<file path="src/rtl/mdr_mem_if.sv">
// Memory data register with a req/ready memory handshake engine: sub-word
// lane alignment, byte enables, sign extension, wait-state timeout.
module mdr_mem_if #(
    parameter int                    DATA_WIDTH = 32,
    parameter logic [DATA_WIDTH-1:0] INIT       = '0,
    parameter int                    TIMEOUT    = 16,
    parameter int                    OFS_W      = $clog2(DATA_WIDTH / 8)
) (
    input  logic                      clock,
    input  logic                      clear,
    input  logic [DATA_WIDTH-1:0]     BusMuxOut,
    input  logic                      MDRin,
    input  logic                      Read,
    input  logic                      Write,
    input  logic [1:0]                size,
    input  logic                      sign_ext,
    input  logic [OFS_W-1:0]          addr_ofs,
    input  logic [DATA_WIDTH-1:0]     mem_data_in,
    input  logic                      mem_ready,
    output logic                      mem_req,
    output logic                      mem_we,
    output logic [DATA_WIDTH/8-1:0]   mem_be,
    output logic [DATA_WIDTH-1:0]     mem_data_out,
    output logic [DATA_WIDTH-1:0]     q,
    output logic                      busy,
    output logic                      done,
    output logic                      timeout,
    output logic                      misalign
);

    localparam int NB    = DATA_WIDTH / 8;
    localparam int CNT_W = (TIMEOUT > 0) ? $clog2(TIMEOUT + 1) : 1;
    localparam logic [CNT_W-1:0] TMO = CNT_W'(TIMEOUT);

    typedef enum logic [1:0] {IDLE, RD_WAIT, WR_WAIT} state_t;

    state_t             state, state_nxt;
    logic [CNT_W-1:0]   cnt;
    logic [1:0]         sz_r;
    logic               sx_r;
    logic [OFS_W-1:0]   ofs_r;

    logic [1:0]         sz_eff;
    logic [OFS_W-1:0]   low_mask;
    logic [OFS_W-1:0]   ofs_eff;
    logic               mis;
    logic               start_rd, start_wr, load_bus, finish, abort;

    function automatic logic [NB-1:0] lane_mask(input logic [1:0] sz,
                                                input logic [OFS_W-1:0] ofs);
        logic [NB-1:0] m;
        case (sz)
            2'b00:   m = NB'(1);
            2'b01:   m = NB'(3);
            2'b10:   m = NB'(15);
            default: m = '1;
        endcase
        return m << ofs;
    endfunction

    function automatic logic [DATA_WIDTH-1:0] replicate(input logic [DATA_WIDTH-1:0] d,
                                                        input logic [1:0] sz);
        logic [DATA_WIDTH-1:0] r;
        case (sz)
            2'b00:   r = {NB{d[7:0]}};
            2'b01:   r = {(NB/2){d[15:0]}};
            2'b10:   r = {(NB/4){d[31:0]}};
            default: r = d;
        endcase
        return r;
    endfunction

    function automatic logic [DATA_WIDTH-1:0] extract(input logic [DATA_WIDTH-1:0] d,
                                                      input logic [1:0] sz,
                                                      input logic [OFS_W-1:0] ofs,
                                                      input logic sx);
        logic [DATA_WIDTH-1:0] s;
        logic signed [7:0]     b;
        logic signed [15:0]    h;
        logic signed [31:0]    w;
        logic [DATA_WIDTH-1:0] r;
        s = d >> {ofs, 3'b000};
        b = s[7:0];
        h = s[15:0];
        w = s[31:0];
        case (sz)
            2'b00:   r = sx ? DATA_WIDTH'(b) : DATA_WIDTH'(s[7:0]);
            2'b01:   r = sx ? DATA_WIDTH'(h) : DATA_WIDTH'(s[15:0]);
            2'b10:   r = sx ? DATA_WIDTH'(w) : DATA_WIDTH'(s[31:0]);
            default: r = s;
        endcase
        return r;
    endfunction

    // Doubleword only exists in 64-bit builds; narrower builds fold it to word.
    assign sz_eff   = (DATA_WIDTH == 32 && size == 2'b11) ? 2'b10 : size;
    assign low_mask = OFS_W'((1 << sz_eff) - 1);
    assign ofs_eff  = addr_ofs & ~low_mask;
    assign mis      = |(addr_ofs & low_mask);
    assign busy     = (state != IDLE);

    always_comb begin
        state_nxt = state;
        start_rd  = 1'b0;
        start_wr  = 1'b0;
        load_bus  = 1'b0;
        finish    = 1'b0;
        abort     = 1'b0;
        case (state)
            IDLE: begin
                if (Read) begin
                    start_rd  = 1'b1;
                    state_nxt = RD_WAIT;
                end else if (Write) begin
                    start_wr  = 1'b1;
                    state_nxt = WR_WAIT;
                end else if (MDRin) begin
                    load_bus  = 1'b1;
                end
            end
            RD_WAIT, WR_WAIT: begin
                // A ready arriving on the timeout cycle still wins.
                if (mem_ready) begin
                    finish    = 1'b1;
                    state_nxt = IDLE;
                end else if (TIMEOUT > 0 && cnt == TMO) begin
                    abort     = 1'b1;
                    state_nxt = IDLE;
                end
            end
            default: state_nxt = IDLE;
        endcase
    end

    always_ff @(posedge clock) begin
        if (clear) state <= IDLE;
        else       state <= state_nxt;
    end

    always_ff @(posedge clock) begin
        if (clear) begin
            q            <= INIT;
            mem_req      <= 1'b0;
            mem_we       <= 1'b0;
            mem_be       <= '0;
            mem_data_out <= '0;
            done         <= 1'b0;
            timeout      <= 1'b0;
            misalign     <= 1'b0;
            cnt          <= '0;
            sz_r         <= '0;
            sx_r         <= 1'b0;
            ofs_r        <= '0;
        end else begin
            done <= finish | abort;
            if (load_bus)
                q <= BusMuxOut;
            if (start_rd || start_wr) begin
                sz_r    <= sz_eff;
                sx_r    <= sign_ext;
                ofs_r   <= ofs_eff;
                mem_req <= 1'b1;
                mem_we  <= start_wr;
                mem_be  <= lane_mask(sz_eff, ofs_eff);
                cnt     <= '0;
                if (mis)
                    misalign <= 1'b1;
                if (start_wr)
                    mem_data_out <= replicate(q, sz_eff);
            end
            if (busy && !mem_ready)
                cnt <= cnt + CNT_W'(1);
            if (finish || abort) begin
                mem_req      <= 1'b0;
                mem_we       <= 1'b0;
                mem_be       <= '0;
                mem_data_out <= '0;
                cnt          <= '0;
            end
            if (abort)
                timeout <= 1'b1;
            if (finish && state == RD_WAIT)
                q <= extract(mem_data_in, sz_r, ofs_r, sx_r);
        end
    end

endmodule

</file>
<file path="config.mk">
export PLATFORM = asap7
export DESIGN_NAME = mdr_mem_if
export DESIGN_NICKNAME = d
export VERILOG_FILES = /design/src/rtl/mdr_mem_if.sv
export SDC_FILE = /design/constraint.sdc
export NUM_CORES = 1
export LEC_CHECK = 0
export BUFFER_PORTS_ARGS = -buffer_cell BUFx4_ASAP7_75t_R
export CORE_MARGIN = 0.75
export CORE_UTILIZATION = 37
export CORNER = BC
export CTS_CLUSTER_SIZE = 30
export DETAILED_ROUTE_END_ITERATION = 8
export PLACE_DENSITY_LB_ADDON = 0.12
export SETUP_SLACK_MARGIN = 20.0
export SYNTH_ARGS = -nofsm -noshare
export SYNTH_HDL_FRONTEND = slang
export SYNTH_SLANG_ARGS = --single-unit
</file>
<file path="constraint.sdc">
# times in ps, capacitances in fF
create_clock -name clock -period 317 [get_ports clock]
set_input_delay 63.4 -clock clock [delete_from_list [all_inputs] [get_ports clock]]
set_output_delay 63.4 -clock clock [all_outputs]
set_load 1 [all_outputs]
</file>
==> flow_summary.toml <==
[status]
status = "finished clean"

[worst_hold_path]
min_to = "q[24]$_SDFFE_PP0P_"
whs_path_depth = 3
min_path_type = "input port to flip-flop"
hp-start = "mem_data_in[24]"

[sta]
fin_crit_ps = 236
relSlewSlack = 0.584
layout_setup_ws_ps = 81.3
fmax_mhz = 4240
fin_crit_sh = 0.744
final_max_slew_viol_count = 0
hold_viol = 0
whs_ps = 37.8
setup_viol = 0
fin_worst_skew_ps = 3.22
rsz0062_at_grt = "no"
worst_pin_slew_ps = 133
fin_setup_tns_ps = 0

[floorplanning]
core_area_sq_um = 198
die_x_um = 15.6
pin_count = 149
initial_core_util = 0.373
die_h_um = 15.6
dieArea_sq_um = 244
rows = 52

[drt]
drc = 0
final_antenna_net_count = 0
wire_per_inst_um = 2.31
drt_iter0_markers = 128
viasPerCell = 7.15
first_pass_iters = 4
via_count = 6010
totalWireLength_um = 1940

[cts]
postCtsSetupBuffers = 0
clockRootBuffer = "BUFx4"
cts.repair.resized = 0
clock-sinks = 85
cts_tree = "built"
numCtsBuffers = 9
clkTransAtPathRegs_ps = 20
cts_hold_buf = 0
cts_buffer_depth = 2
htree_num_levels = 3
clk_latency_ps = 48

[place]
dpl_worst_slack_ps = 52.9
dpl.hpwl_um = 1540
port_buffers = 148
place_congestion = 0.573

[job]
max_cap_violations = 0

[finish]
diodes = 0
drive_gt1_frac = 0.412
num-fill-cells = 1051
layout.nets = 807
synthToLayoutAreaGrowth_pct = 22.0

[logic_synthesis]
syn_area_per_cell_sq_um = 0.121
synth_area_leaders = "DFFHQNx1, OA211x2, AOI211x1"
synth-seq-cells = 85
synthDistinctLibCells = 30
yosys.area.top_type_share = 0.336
postSynthCellCount = 611
ys.warnings.count = 1
syn_area_sq_um = 73.8
synthesis.nets = 686
seq_area_frac_synth = 0.336
synth_top_area_cell = "DFFHQNx1"

[setup_path]
path_class = "flip-flop to flip-flop"
worstPathMaxFanout = 23
r2r_cells = 5
crit_path_end_kind = "flip-flop"
crit_required_ps = 353
timing.rr.start = "ofs_r[0]$_SDFFE_PP0P_"
r2r_slack_ps = 81
r2r_end = "q[31]$_SDFFE_PP0P_"
crit_arrival_ps = 271
critPathLaunchType = "flip-flop"

[pwr]
p_seq_frac = 0.460
p_sw_frac = 0.302
power_density_mw_per_mm2 = 11500
p_comb_frac = 0.302
leakagePower_nw = 54.7
switching_power_mw = 0.313
ir_drop_uv = 2280
p_clk_frac = 0.239
p_int_mw = 0.725

[grt]
grt_pass1_vias = 5502
grt_start_max_net_pins = 32
grt-ovfl-total = 0
grt_usage = 0.0956
grt_pass1_wl_um = 2920
==> cell type report <==
class,instances,area [sq um],area share
Inverter,120,5.34,0.0592
Timing Repair Buffer,155,15.7,0.174
Tap cell,104,3.03,0.0337
Clock buffer,16,1.60,0.0178
Sequential cell,85,24.8,0.275
Multi-Input combinational cell,361,39.6,0.440
==> critical path, stage by stage, from the launching register on <==
cell and delay (ps):
DFFHQNx1 69, INVx2 48, AO21x1 22, AOI221x1 14
OA21x2 44, AOI21x1 16
==> layout by cell type (no fill, tap or decap) <==
cell type and n:
OAI22x1 1, BUFx4f 4, AOI21x1 23, OA21x2 12, AND3x4 1, AO221x1 25
AO32x1 4, AND5x1 1, BUFx4 157, AOI221x1 1, AND2x2 35, INVx6 1
INVx1 118, OA211x2 69, AND2x4 1, AO22x1 7, OR2x2 11, NOR2x1 10
OR4x1 2, NAND2x1 48, OAI21x1 4, AND3x1 12, BUFx3 7, AOI211x1 30
AO21x1 27, INVx2 1, BUFx2 3, OR3x1 35, DFFHQNx1 85, XOR2x2 2
==> logic make-up after synthesis <==
logic type,after synthesis,synth area share
buf+inv,165,0.128
compound gates,203,0.344
simple gates,156,0.188
xor+xnor,2,0.00434
flops,85,0.336
==> cells in the mapped netlist, drive strengths merged <==
| cell type | n |
|---|---|
| AO22 | 7 |
| DFFHQN | 85 |
| AO21 | 27 |
| INV | 120 |
| NAND2 | 48 |
| NOR2 | 10 |
| OR4 | 2 |
| AO221 | 25 |
| AND2 | 36 |
| AND3 | 13 |
| OAI21 | 4 |
| OAI22 | 1 |
| XOR2 | 2 |
| AOI21 | 23 |
| OA211 | 69 |
| BUF | 45 |
| OA21 | 12 |
| AND5 | 1 |
| OR2 | 11 |
| AO32 | 4 |
| OR3 | 35 |
| AOI221 | 1 |
| AOI211 | 30 |
==> sequential cells by signal, indices dropped and copies added, names as in the netlist <==
signal	flops
sz_r	2
ofs_r	2
done	1
q	32
mem_data_out	32
timeout	1
cnt	5
sx_r	1
state	2
mem_req	1
mem_we	1
misalign	1
mem_be	4
==> metrics by stage <==
step            util  power (mW)  instance area, sq um  instances
2_1_floorplan      -       0.704                  73.8        611
3_3_place_gp   0.447       0.804                  88.5        825
3_5_place_dp   0.447       0.806                  88.5        825
4_1_cts        0.455        1.04                  90.1        841
5_1_grt        0.455        1.07                  90.1        841
6_report       0.455        1.04                  90.1        841
==> worst max-delay path by stage <==
| stage | start | end | slack, ps | depth (start not counted) |
|---|---|---|---|---|
| 6_report | ofs_r[0]$_SDFFE_PP0P_ | q[31]$_SDFFE_PP0P_ | 81 | 5 |
| 5_1_grt | ofs_r[0]$_SDFFE_PP0P_ | q[31]$_SDFFE_PP0P_ | 73 | 5 |
| 4_1_cts | ofs_r[0]$_SDFFE_PP0P_ | q[31]$_SDFFE_PP0P_ | 84 | 5 |
| 3_5_place_dp | Read | q[10]$_SDFFE_PP0P_ | 53 | 6 |
| 3_3_place_gp | Read | q[10]$_SDFFE_PP0P_ | 55 | 6 |
| 2_1_floorplan | mem_ready | q[3]$_SDFFE_PP0P_ | 127 | 6 |
==> routing by layer <==
metal | vias up | wire [um] | track usage
M5 | 0 | 79 | 0.0316
M1 | 2338 | - | -
M7 | - | 0 | 0
M3 | 363 | 882 | 0.179
M2 | 3218 | 824 | 0.227
M6 | 0 | 0 | 0
M4 | 91 | 158 | 0.0297
==> power groups by stage <==
stage          logic (mW)  clock network [mW]  registers [mW]
2_1_floorplan       0.221                   0           0.483
3_3_place_gp        0.312                   0           0.492
3_5_place_dp        0.313                   0           0.492
4_1_cts             0.314               0.248           0.477
5_1_grt             0.327               0.259           0.479
6_report            0.313               0.248           0.477
No activity file was read; power rests on OpenSTA's default activity.
